## src/rtl/ftm_tile_scheduler.sv

```systemverilog
// Ping-pong tile scheduler: overlaps DDR loads into one feature-map bank with
// reads from the other, stepping through the x-tiles of one convolution layer.
module ftm_tile_scheduler #(
  parameter int B_SHAPE = 32,
  parameter int B_TILE  = 8,
  parameter int N_BANK  = 2
) (
  input  logic               clk,
  input  logic               rstn,
  input  logic               cfg_valid,
  output logic               cfg_ready,
  input  logic [B_SHAPE-1:0] cfg_wei_shape,
  input  logic [B_SHAPE-1:0] cfg_ftm_shape,
  input  logic [B_TILE-1:0]  cfg_n_tiles,
  output logic [B_SHAPE-1:0] wei_shape,
  output logic [B_SHAPE-1:0] ftm_shape,
  output logic               ld_start,
  output logic               ld_bank,
  output logic [B_TILE-1:0]  ld_tile,
  input  logic               ld_done,
  output logic               rd_start,
  output logic               rd_bank,
  output logic [B_TILE-1:0]  rd_tile,
  input  logic               rd_done,
  output logic               busy,
  output logic               layer_done
);

  localparam logic [1:0] S_IDLE = 2'd0;
  localparam logic [1:0] S_RUN  = 2'd1;
  localparam logic [1:0] S_DONE = 2'd2;
  localparam logic [B_TILE-1:0] TILE_ONE = {{(B_TILE-1){1'b0}}, 1'b1};

  logic [1:0]        state;
  logic [B_TILE-1:0] n_tiles;
  logic [B_TILE-1:0] ld_cnt;
  logic [B_TILE-1:0] rd_cnt;
  logic [B_TILE-1:0] ld_tile_q;
  logic [B_TILE-1:0] rd_tile_q;
  logic [N_BANK-1:0] bank_full;
  logic              ld_ptr;
  logic              rd_ptr;
  logic              ld_pend;
  logic              rd_pend;
  logic              ld_bank_q;
  logic              rd_bank_q;

  logic accept;
  logic ld_fin;
  logic rd_fin;
  logic rd_last;

  assign cfg_ready  = (state == S_IDLE);
  assign accept     = cfg_valid & cfg_ready;
  assign layer_done = (state == S_DONE);

  // Issue decisions look only at registered flags, so a bank filled or freed
  // this cycle becomes eligible on the next one.
  assign ld_start = (state == S_RUN) && !ld_pend && (ld_cnt < n_tiles) &&
                    !bank_full[ld_ptr] && !(rd_pend && (rd_bank_q == ld_ptr));
  assign rd_start = (state == S_RUN) && !rd_pend && bank_full[rd_ptr];

  // During the start pulse the target comes straight from the pointers; the
  // registered copy then holds it until the next start.
  assign ld_bank = ld_start ? ld_ptr : ld_bank_q;
  assign ld_tile = ld_start ? ld_cnt : ld_tile_q;
  assign rd_bank = rd_start ? rd_ptr : rd_bank_q;
  assign rd_tile = rd_start ? rd_cnt : rd_tile_q;

  assign ld_fin  = ld_pend & ld_done;
  assign rd_fin  = rd_pend & rd_done;
  assign rd_last = rd_fin && (rd_cnt == (n_tiles - TILE_ONE));

  always_ff @(posedge clk or negedge rstn) begin
    if (!rstn) begin
      state     <= S_IDLE;
      n_tiles   <= '0;
      ld_cnt    <= '0;
      rd_cnt    <= '0;
      ld_tile_q <= '0;
      rd_tile_q <= '0;
      bank_full <= '0;
      ld_ptr    <= 1'b0;
      rd_ptr    <= 1'b0;
      ld_pend   <= 1'b0;
      rd_pend   <= 1'b0;
      ld_bank_q <= 1'b0;
      rd_bank_q <= 1'b0;
      busy      <= 1'b0;
      wei_shape <= '0;
      ftm_shape <= '0;
    end else begin
      case (state)
        S_IDLE: begin
          if (accept) begin
            wei_shape <= cfg_wei_shape;
            ftm_shape <= cfg_ftm_shape;
            n_tiles   <= cfg_n_tiles;
            ld_cnt    <= '0;
            rd_cnt    <= '0;
            bank_full <= '0;
            ld_ptr    <= 1'b0;
            rd_ptr    <= 1'b0;
            ld_pend   <= 1'b0;
            rd_pend   <= 1'b0;
            busy      <= 1'b1;
            state     <= (cfg_n_tiles != '0) ? S_RUN : S_DONE;
          end
        end
        S_RUN: begin
          if (ld_start) begin
            ld_pend   <= 1'b1;
            ld_bank_q <= ld_ptr;
            ld_tile_q <= ld_cnt;
          end
          if (rd_start) begin
            rd_pend   <= 1'b1;
            rd_bank_q <= rd_ptr;
            rd_tile_q <= rd_cnt;
          end
          // A start and a finish of the same kind never coincide, and the
          // two finishes always touch different banks.
          if (ld_fin) begin
            bank_full[ld_bank_q] <= 1'b1;
            ld_ptr               <= ~ld_ptr;
            ld_cnt               <= ld_cnt + TILE_ONE;
            ld_pend              <= 1'b0;
          end
          if (rd_fin) begin
            bank_full[rd_bank_q] <= 1'b0;
            rd_ptr               <= ~rd_ptr;
            rd_cnt               <= rd_cnt + TILE_ONE;
            rd_pend              <= 1'b0;
          end
          if (rd_last) begin
            state <= S_DONE;
          end
        end
        S_DONE: begin
          busy  <= 1'b0;
          state <= S_IDLE;
        end
        default: state <= S_IDLE;
      endcase
    end
  end

endmodule
```

## config.mk

```make
export PLATFORM = ihp-sg13g2
export DESIGN_NAME = ftm_tile_scheduler
export DESIGN_NICKNAME = d
export VERILOG_FILES = /design/src/rtl/ftm_tile_scheduler.sv
export SDC_FILE = /design/constraint.sdc
export NUM_CORES = 1
export LEC_CHECK = 0
export ABC_AREA = 1
export BUFFER_PORTS_ARGS = -buffer_cell sg13g2_buf_2
export CELL_PAD_IN_SITES_DETAIL_PLACEMENT = 1
export CELL_PAD_IN_SITES_GLOBAL_PLACEMENT = 1
export CORE_ASPECT_RATIO = 0.7
export CORE_MARGIN = 35
export CORE_UTILIZATION = 38
export DETAILED_ROUTE_END_ITERATION = 12
export PLACE_DENSITY = 0.86
export REMOVE_ABC_BUFFERS = 1
export SETUP_SLACK_MARGIN = 0.5
export SYNTH_ARGS = -nofsm -noshare
export SYNTH_HDL_FRONTEND = slang
export SYNTH_SLANG_ARGS = --single-unit
```

## constraint.sdc

```tcl
create_clock -name clk -period 1.1 [get_ports clk]
set_input_delay 0.055 -clock clk [delete_from_list [all_inputs] [get_ports clk]]
set_output_delay 0.055 -clock clk [all_outputs]
set_load 0.05 [all_outputs]
```

==> results of run 1 <==
timing repair:
action                                  4_1_cts
hold endpoints to repair                     74
gates resized for setup                     415
endpoints found under the setup margin      202
pin swaps                                    26
hold buffers                                 72
setup buffers                                93
per-stage QoR:
step,hold WS (ns),util [%]
after floorplan,0.1520,-
after global placement,0.2466,50.24
after detailed placement,0.2479,50.24
after CTS,-0.007307,75.62
kinds of logic after synthesis:
kind of cell | after synthesis
and+or+nand+nor | 164
muxes | 66
AOI/OAI and AO/OA | 50
DFF | 115
xor gates and xnor gates | 11
buffers and inverters | 60
==> run metrics, run 1 <==
dpl ws -0.2709 ns; Yosys reg bits 115; Area after DPL 0.01164 sq mm; DIE HEIGHT 200.3 um; sequential share of the synthesized area 61.10%; largest family of logic cells by synthesized area simple AND/OR/NAND/NOR gates; CTS root buf buf_8; Area contributors post-synth dfrbpq_1 61%, mux2_1 13%, nand2_1 5.5%; Error [ERROR DPL-0033] detailed placement checks failed during check placement.; Synth cell types 27; synth warn 1; H-tree Lvls 5; XOR/XNOR share of the synthesized area 1.732%; initial core utilization 39.79%; io pins 164; HPWL after detailed placement 21.58 mm; Last stage 5_1_grt; GRT worst endpoint ld_tile[4]; Syn Inst Count 466; mux contribution to synthesized area 12.99%; synthesized area per cell 19.79 sq um; Synth Flop Type dfrbpq_1; placed insts 741; complex-gate fraction of the synthesized area 5.155%; CTS Buffer Depth 3; Simple-Gate Fraction of Synth Area 14.64%; Commonest cells post-synth 115 x dfrbpq_1, 70 x nand2_1, 66 x mux2_1; top-count cell post-synth dfrbpq_1; Site Rows 33; IO buf count 163; largest net degree at the start of global routing 17; CTS Buf Count 49; worst_ep kind output port; outcome did not finish; initial antenna violation count 0; chip width 256.2 um; post-synth top area cell dfrbpq_1; Yosys top cell area share 61.10%; # clock sinks 115; routability cong. 0.5911; synthesized cell area 0.009221 sq mm
==> run 2: changes to the inputs <==
- CELL_PAD_IN_SITES_DETAIL_PLACEMENT: 1 -> default
- CELL_PAD_IN_SITES_GLOBAL_PLACEMENT: 1 -> default
- CORE_ASPECT_RATIO: 0.7 -> default
- CORE_UTILIZATION: 38 -> 30
- PLACE_DENSITY: 0.86 -> default
- PLACE_DENSITY_LB_ADDON: default -> 0.15
- SETUP_SLACK_MARGIN: 0.5 -> default
- clock period: 1.1 -> 1.43 ns (I/O delays scaled with it)
==> run 2 against run 1 <==
The flow now finishes, with violations (max-fanout violations, negative setup slack). Synthesized cell count unchanged. Synthesized area unchanged.
==> run metrics, run 2 <==
post-synth top area cell dfrbpq_1; max-cap viol count 0; Worst Setup End Kind output port; initial antenna violation count 0; Fin Clk Skew 0.003355 ns; Setup WS post-layout -0.1230 ns; Slew HR 87.09%; # fillers 1626; via/cell ratio 5.279; CP Data Required Time 1.36 ns; type of the worst min-delay path input port to register; GRT Overall Usage 5.487%; final std cells w/o fill 854; post-route ant nets 0; sequential share of the synthesized area 61.10%; final net count 920; routability cong. 0.5780; Synth cell types 27; Final Cell Area 0.01495 sq mm; clock latency on the worst-skew pair 0.36 ns; Commonest cells post-synth 115 x dfrbpq_1, 70 x nand2_1, 66 x mux2_1; RSZ-0062 raised after global routing true; share of post-route cells with drive strength above 1 38.76%; CTS Buffer Depth 3; violated checks max-fanout violations, negative setup slack; Syn Inst Count 466; tap cells 0; H-tree Lvls 5; final core utilization 50.17%; most frequent cells in the layout 153 x buf_2, 104 x dfrbpq_1, 79 x buf_1; Total Routed Length 25.04 mm; Site Rows 45; Yosys top cell area share 61.10%; Worst-path clk slew 0.02 ns; CP bufs+invs 2; TritonCTS clock tree built; period utilisation layout 108.6%; DRC viols 0; CP peak stage delay 0.20 ns; CTS root buf buf_8; most common cell after layout, fill and taps aside buf_2; total gr overflow 0; DIE HEIGHT 245.3 um; IO buf count 163; critical path, cell by cell xor2_1 -> nor2_2 -> nand2_2 -> nand2_2 -> nand2_2 -> nand2_2 -> nand2_2 -> nand2_2 -> nand2_2 -> nand2_2 -> buf_8 -> nand2_2 -> nand2_2 -> buf_8; slowest cell on the critical path dfrbpq_2; HPWL after detailed placement 18.98 mm; # clock sinks 115; cell mode on critical path nand2_2; synthesized cell area 0.009221 sq mm; Yosys reg bits 115; top-count cell post-synth dfrbpq_1; CTS Buf Count 49; pwr/cell area 1238 mW/mm^2; max-fanout violation count 1; Area contributors post-synth dfrbpq_1 61%, mux2_1 13%, nand2_1 5.5%; Metal3 wire length 11.89 mm; final slew viol count 0; initial core utilization 30.94%; min Tclk post-route 1.553 ns; crit path DAT 1.48 ns; Area growth, synth to finish 62.14%; chip width 245.3 um; Metal4 wire length 369 um; worst vdd ir 13240 uV; largest net degree at the start of global routing 17; Max Used Layer Metal4; Synth Flop Type dfrbpq_1; Crit Path Class register to output port; first-pass GRT wire length 37.27 mm; # setup viols final 18; CP Launch Type register; Diodes inserted 0; Fmax 0.6439 GHz; crit path max fanout 8; DRT iter0 DRCs 181; core area 0.02980 sq mm; io pins 164; delay-heaviest family, CP simple AND/OR/NAND/NOR gates; setup TNS -1.726 ns; worst slew pin tran 0.3236 ns; synthesized area per cell 19.79 sq um; vias in the first global route 5053; die area 0.06018 sq mm; Pre-antenna DRT Iters 4; Vias 4508; biggest regs ftm_shape (32), wei_shape (32); WL Metal2 12.77 mm; LEAKAGE 1082 nW; outcome finished with violations; Area after DPL 0.01110 sq mm; synth warn 1; final count of hold timing violations 0; WL/cell 29.31 um; placed insts 668
[run 2: cell counts after synthesis]
No cell type changed its count.
[run 2: kinds of logic after synthesis]
logic type / synth area share (%)
AND/OR/NAND/NOR: 14.64
flip-flops: 61.10
AO/OA/AOI/OAI: 5.155
XOR/XNOR: 1.732
multiplexers: 12.99
buffers and inverters: 4.388
[run 2: metal layers]
layer | track usage (%) | vias up
Metal5 | 0 | -
Metal4 | 0 | 0
Metal3 | 9.539 | 56
Metal2 | 12.70 | 2033
Metal1 | - | 2419
[run 2: worst paths after layout]
path | slack, ns | end | cells after the start | start
setup / recovery | -0.12 | ld_tile[6] | 14 | n_tiles[2]
hold / removal | 0.03 | rd_ptr | 5 | rd_done
setup reg to reg | 0.05 | state[1] | 17 | state[0]
hold reg to reg | 0.29 | ld_tile_q[4] | 2 | ld_tile_q[4]
max in group asynchronous | 0.62 | ld_cnt[4] | 4 | rstn
min in group asynchronous | 0.32 | rd_cnt[3] | 2 | rstn
[run 2: report_power, final]
group          switching (mW)  internal [mW]  total [mW]
combinational            4.09           2.89        6.99
clock                    1.31           3.34        4.64
sequential              0.547           6.33        6.87
total                    5.94           12.6        18.5
[run 2: metrics by stage]
stage          setup slack, ns  hold slack, ns  power, mW
2_1_floorplan           -1.841          0.1685      10.71
3_3_place_gp           0.07746          0.2648      12.57
3_5_place_dp           0.02192          0.2647      12.60
4_1_cts                -0.1263        0.009711      18.31
5_1_grt                -0.2584         0.02089      19.37
6_report               -0.1230         0.02901      18.50
[run 2: timing repair]
item	4_1_cts	5_1_grt
endpoints found under the hold margin	73	0
setup buffers	28	27
setup endpoints to repair	19	21
pin swaps	7	17
hold buffers	73	0
resized for setup	98	37
[run 2: final cells by class]
cell class / count / area [sq um] / area share (%)
clock buffer: 49 / 1504 / 10.06
inverter: 43 / 274.0 / 1.833
timing repair buffer: 343 / 4039 / 27.01
clock inverter: 13 / 70.76 / 0.4733
multi-input combinational: 291 / 3409 / 22.80
sequential: 115 / 5654 / 37.82
[run 2: tightest hold or removal path: cells and delay by family]
family	cells	cell delay (ns)
compound gates	1	0.06
buf+inv	2	0.11
simple gates	2	0.12
Power figures use the tool's default switching activity.
==> run 3: changes to the inputs <==
--- a/config.mk
+++ b/config.mk
@@ -8,4 +8,5 @@
 export ABC_AREA = 1
+export ABC_CLOCK_PERIOD_IN_PS = 1430
 export BUFFER_PORTS_ARGS = -buffer_cell sg13g2_buf_2
-export CORE_MARGIN = 35
+export CORE_MARGIN = 24
 export CORE_UTILIZATION = 30
--- a/constraint.sdc
+++ b/constraint.sdc
@@ -3,2 +3,2 @@
 set_output_delay 0.0715 -clock clk [all_outputs]
-set_load 0.05 [all_outputs]
+set_load 0.005 [all_outputs]
==> run 3 against run 2 <==
The run still ends with max-fanout violations, negative setup slack unresolved. Non-clock buffer count is 26 higher. Clock-buffer cell count stayed put. Maximum frequency up 0.38%. Setup slack improved by 0.0058 ns. Sequential share of layout area grew 0.51 points. Via count rose by 1.3%. Clock power is essentially flat. Critical endpoint is now ld_tile[2].
==> run metrics, run 3 (synthesized netlist as in run 2, its figures left out) <==
most frequent cells in the layout 180 x buf_2, 104 x dfrbpq_1, 100 x buf_1; vias in the first global route 5042; CTS Buffer Depth 3; sw frac 23.63%; initial antenna violation count 0; Crit Path Class register to output port; DRT iter0 DRCs 133; placed insts 664; Worst Setup End Kind output port; outcome finished with violations; violated checks max-fanout violations, negative setup slack; GRT Metal4 Usage 0%; Fin Clk Skew 0.003620 ns; Psw 3.726 mW; GRT Overall Usage 6.243%; Worst-path clk slew 0.02 ns; TritonCTS clock tree built; Slew HR 89.73%; worst slew pin tran 0.2574 ns; worst vdd ir 10130 uV; final net count 946; LEAKAGE 1069 nW; die area 0.04987 sq mm; most common cell after layout, fill and taps aside buf_2; Metal3 Usage GRT 10.72%; biggest regs ftm_shape (32), wei_shape (32); Clk pwr share 29.3%; gr busiest metal Metal2; Fmax 0.6463 GHz; total gr overflow 0; # clock sinks 115; WHS 0.02215 ns; min-delay src rd_done; RSZ-0062 raised after global routing true; pwr/cell area 1069 mW/mm^2; crit path DAT 1.48 ns; final count of hold timing violations 0; io pins 164; max-cap viol count 0; final slew viol count 0; Site Rows 45; chip width 223.3 um; core area 0.02980 sq mm; share of post-route cells with drive strength above 1 37.27%; Critical R2R Launch n_tiles[2]; DRC viols 0; clock latency on the worst-skew pair 0.36 ns; post-route ant nets 0; Setup WS post-layout -0.1172 ns; WL/cell 27.01 um; via/cell ratio 5.191; initial core utilization 30.94%; HPWL after detailed placement 17.44 mm; Vias 4568; Final Cell Area 0.01475 sq mm; period utilisation layout 108.2%; # fillers 1709; sequential power share 43.5%; internal power 12.04 mW; CP Data Required Time 1.36 ns; crit path max fanout 7; IO buf count 163; final std cells w/o fill 880; H-tree Lvls 5; Diodes inserted 0; Area growth, synth to finish 59.98%; Design Power 15.77 mW; largest net degree at the start of global routing 17; max-fanout violation count 1; min Tclk post-route 1.547 ns; tap cells 0; Pre-antenna DRT Iters 4; CTS Buf Count 49; DIE HEIGHT 223.3 um; # setup viols final 12; Combinational Power Share 27.2%; CTS root buf buf_8; CP Launch Type register; Worst Setup SP n_tiles[2]; routability cong. 0.5758; first-pass GRT wire length 35.50 mm; Area after DPL 0.01100 sq mm; Total Routed Length 23.77 mm; type of the worst min-delay path input port to register; Metal2 Usage GRT 14.63%
run 3: cell count changes in the layout (fill, tap and decap cells not counted), sizes merged:
| cell | previous run | this run |
|---|---|---|
| dlygate4sd3 | 73 | 75 |
| buf | 319 | 343 |
run 3: area by class of cell:
class	instances	area (sq um)	area share, %
Sequential cell	115	5654	38.33
Timing Repair Buffer	369	3868	26.22
Multi-Input combinational cell	291	3382	22.93
Clock buffer	49	1504	10.20
Inverter	43	272.2	1.845
Clock inverter	13	70.76	0.4797
run 3: timing repair:
item,CTS,global route
endpoints found under the hold margin,75,0
setup buffers,56,38
gates resized for setup,61,36
setup endpoints to repair,19,28
hold buffers,75,0
pin swaps,10,21
run 3: through the flow:
stage / setup slack [ns] / util (%) / setup TNS [ns]
6_report: -0.1172 / 49.50 / -0.9919
3_3_place_gp: 0.1363 / 36.93 / 0
4_1_cts: -0.07870 / 48.40 / -0.7869
2_1_floorplan: -1.383 / - / -89.22
5_1_grt: -0.2498 / 49.50 / -3.262
3_5_place_dp: 0.1048 / 36.93 / 0
run 3: routing by layer:
metal   vias up  routed length, um
Metal4        0                146
Metal2     2070              12650
Metal1     2465                  -
Metal3       33              10970
Metal5        -                  0
run 3: final timing paths:
kind	cells after the start	slack, ns	to
min in group asynchronous	2	0.33	ftm_shape[14]
hold reg to reg	2	0.29	ld_tile_q[5]
setup reg to reg	20	-0.10	ld_tile_q[7]
setup / recovery	15	-0.12	ld_tile[2]
max in group asynchronous	5	0.54	ftm_shape[25]
hold / removal	5	0.02	rd_ptr
run 3: power groups by stage:
stage / sequential [mW] / combinational [mW] / clock, mW
2_1_floorplan: 6.75 / 1.94 / 0
3_3_place_gp: 6.87 / 3.49 / 0
3_5_place_dp: 6.85 / 3.54 / 0
4_1_cts: 6.87 / 4.01 / 4.68
5_1_grt: 6.98 / 4.75 / 4.86
6_report: 6.87 / 4.28 / 4.62
run 3: critical path, stage by stage (launching register included):
cell	delay [ns]
dfrbpq_2	0.19
buf_1	0.09
nor3_2	0.09
nor2_1	0.05
nand2_1	0.04
nand2_1	0.04
nand2_1	0.03
nand2_1	0.06
nand2_2	0.04
nand2_2	0.07
nand2_2	0.06
buf_8	0.09
buf_4	0.09
nand2_2	0.05
nand2_2	0.03
buf_2	0.08
==> run 4: changes to the inputs <==
- PLACE_DENSITY_LB_ADDON: 0.15 -> default
==> run 4 against run 3 <==
The run still ends with max-fanout violations, negative setup slack unresolved. Sequential cell count stayed put. Global-route usage is 0.070 points higher. Maximum frequency is 1.9% higher. Final area is 0.53% lower. Register-to-register slack better by 0.08 ns. Combinational power hardly changed. Sequential share of layout area is 0.20 points higher. Utilization is 0.26 points lower. Clock skew hardly changed. Cell count is 2.6% lower. Critical endpoint is now ld_tile[4]. Highest routed layer unchanged.
==> run metrics, run 4 (synthesized netlist as in run 2, its figures left out) <==
final count of hold timing violations 0; Diodes inserted 0; Design Power 15.83 mW; max-cap viol count 0; io pins 164; setup TNS -0.7339 ns; DIE HEIGHT 223.3 um; Worst-path clk slew 0.02 ns; CP Launch Type register; final net count 923; WL Metal2 12.80 mm; WHS 0.01893 ns; Vias 4534; worst slew pin tran 0.2820 ns; Area growth, synth to finish 59.13%; tap cells 0; Setup WS post-layout -0.08852 ns; final core utilization 49.24%; Area after DPL 0.01106 sq mm; total gr overflow 0; LEAKAGE 1089 nW; dpl ws 0.1182 ns; Metal4 wire length 418 um; violated checks max-fanout violations, negative setup slack; outcome finished with violations; Worst Setup End Kind output port; share of post-route cells with drive strength above 1 38.04%; # clock sinks 115; HPWL after detailed placement 16.62 mm; crit path DAT 1.45 ns; IO buf count 163; Fmax 0.6585 GHz; H-tree Lvls 5; initial core utilization 30.94%; GRT Overall Usage 6.313%; max-fanout violation count 1; Pre-antenna DRT Iters 4; die area 0.04987 sq mm; Slew HR 88.75%; initial antenna violation count 0; Site Rows 45; Crit Path Class register to output port; Metal3 wire length 10.48 mm; Final Cell Area 0.01467 sq mm; first-pass GRT wire length 35.79 mm; core area 0.02980 sq mm; Max Used Layer Metal4; CTS root buf buf_8; crit path max fanout 8; most common cell after layout, fill and taps aside buf_2; placed insts 673; WL/cell 27.65 um; worst vdd ir 16670 uV; RSZ-0062 raised after global routing true; min Tclk post-route 1.519 ns; DRC viols 0; CTS Buf Count 49; Total Routed Length 23.70 mm; # setup viols final 11; biggest regs ftm_shape (32), wei_shape (32); clock latency on the worst-skew pair 0.36 ns; TritonCTS clock tree built; via/cell ratio 5.291; final std cells w/o fill 857; CP Data Required Time 1.36 ns; period utilisation layout 106.2%; vias in the first global route 4918; DRT iter0 DRCs 189; largest net degree at the start of global routing 17; final slew viol count 0; type of the worst min-delay path input port to register; routability cong. 0.5591; post-route ant nets 0; Fin Clk Skew 0.003188 ns; chip width 223.3 um; CTS Buffer Depth 3; most frequent cells in the layout 170 x buf_2, 104 x dfrbpq_1, 80 x buf_1; pwr/cell area 1079 mW/mm^2
[run 4: cell types whose count changed in the layout (fill, tap and decap cells not counted), sizes merged]
cell,previous run,this run
dlygate4sd3,75,74
buf,343,321
[run 4: power breakdown]
part	switching, mW	internal, mW
Clock	1.31	3.34
Sequential	0.541	6.33
Combinational	1.92	2.40
Total	3.77	12.1
[run 4: layout make-up]
type	instances	area [sq um]
clock buffers	49	1504
clock inverters	13	70.76
fillers	1638	15130
inverters	43	268.5
multi-input cells	291	3389
flip-flops and latches	115	5654
repair buffers	346	3787
[run 4: worst max-delay path, cell delays in order, from the launching register on]
cell and delay (ns):
dfrbpq_2 0.19, xor2_1 0.10, nor2_1 0.08, nand2_2 0.06
nand2_2 0.04, nand2_2 0.04, nand2_1 0.03, nand2_1 0.06
nand2_2 0.04, nand2_2 0.08, nand2_2 0.08, buf_8 0.10
nand2_2 0.06, nand2_2 0.04, buf_2 0.08
[run 4: worst paths after layout]
kind | from | endpoint | slack [ns] | cells past startpoint
min | rd_done | rd_ptr | 0.02 | 5
max | ld_cnt[2] | ld_tile[4] | -0.09 | 14
min reg2reg | busy | busy | 0.30 | 2
max reg2reg | ld_cnt[2] | ld_tile_q[7] | -0.02 | 19
min in group asynchronous | rstn | rd_tile_q[6] | 0.34 | 2
max in group asynchronous | rstn | ld_pend | 0.60 | 4
[run 4: repair_timing]
action | CTS | global route
resized for setup | 65 | 38
endpoints found under the setup margin | 19 | 21
pin swaps | 10 | 10
endpoints found under the hold margin | 74 | 0
setup buffers | 45 | 10
hold buffers | 74 | 0
[run 4: metal layers]
layer / vias up / global-route usage, %
Metal1: 2420 / -
Metal2: 2055 / 15.53
Metal3: 59 / 10.26
Metal4: 0 / 0
Metal5: - / 0
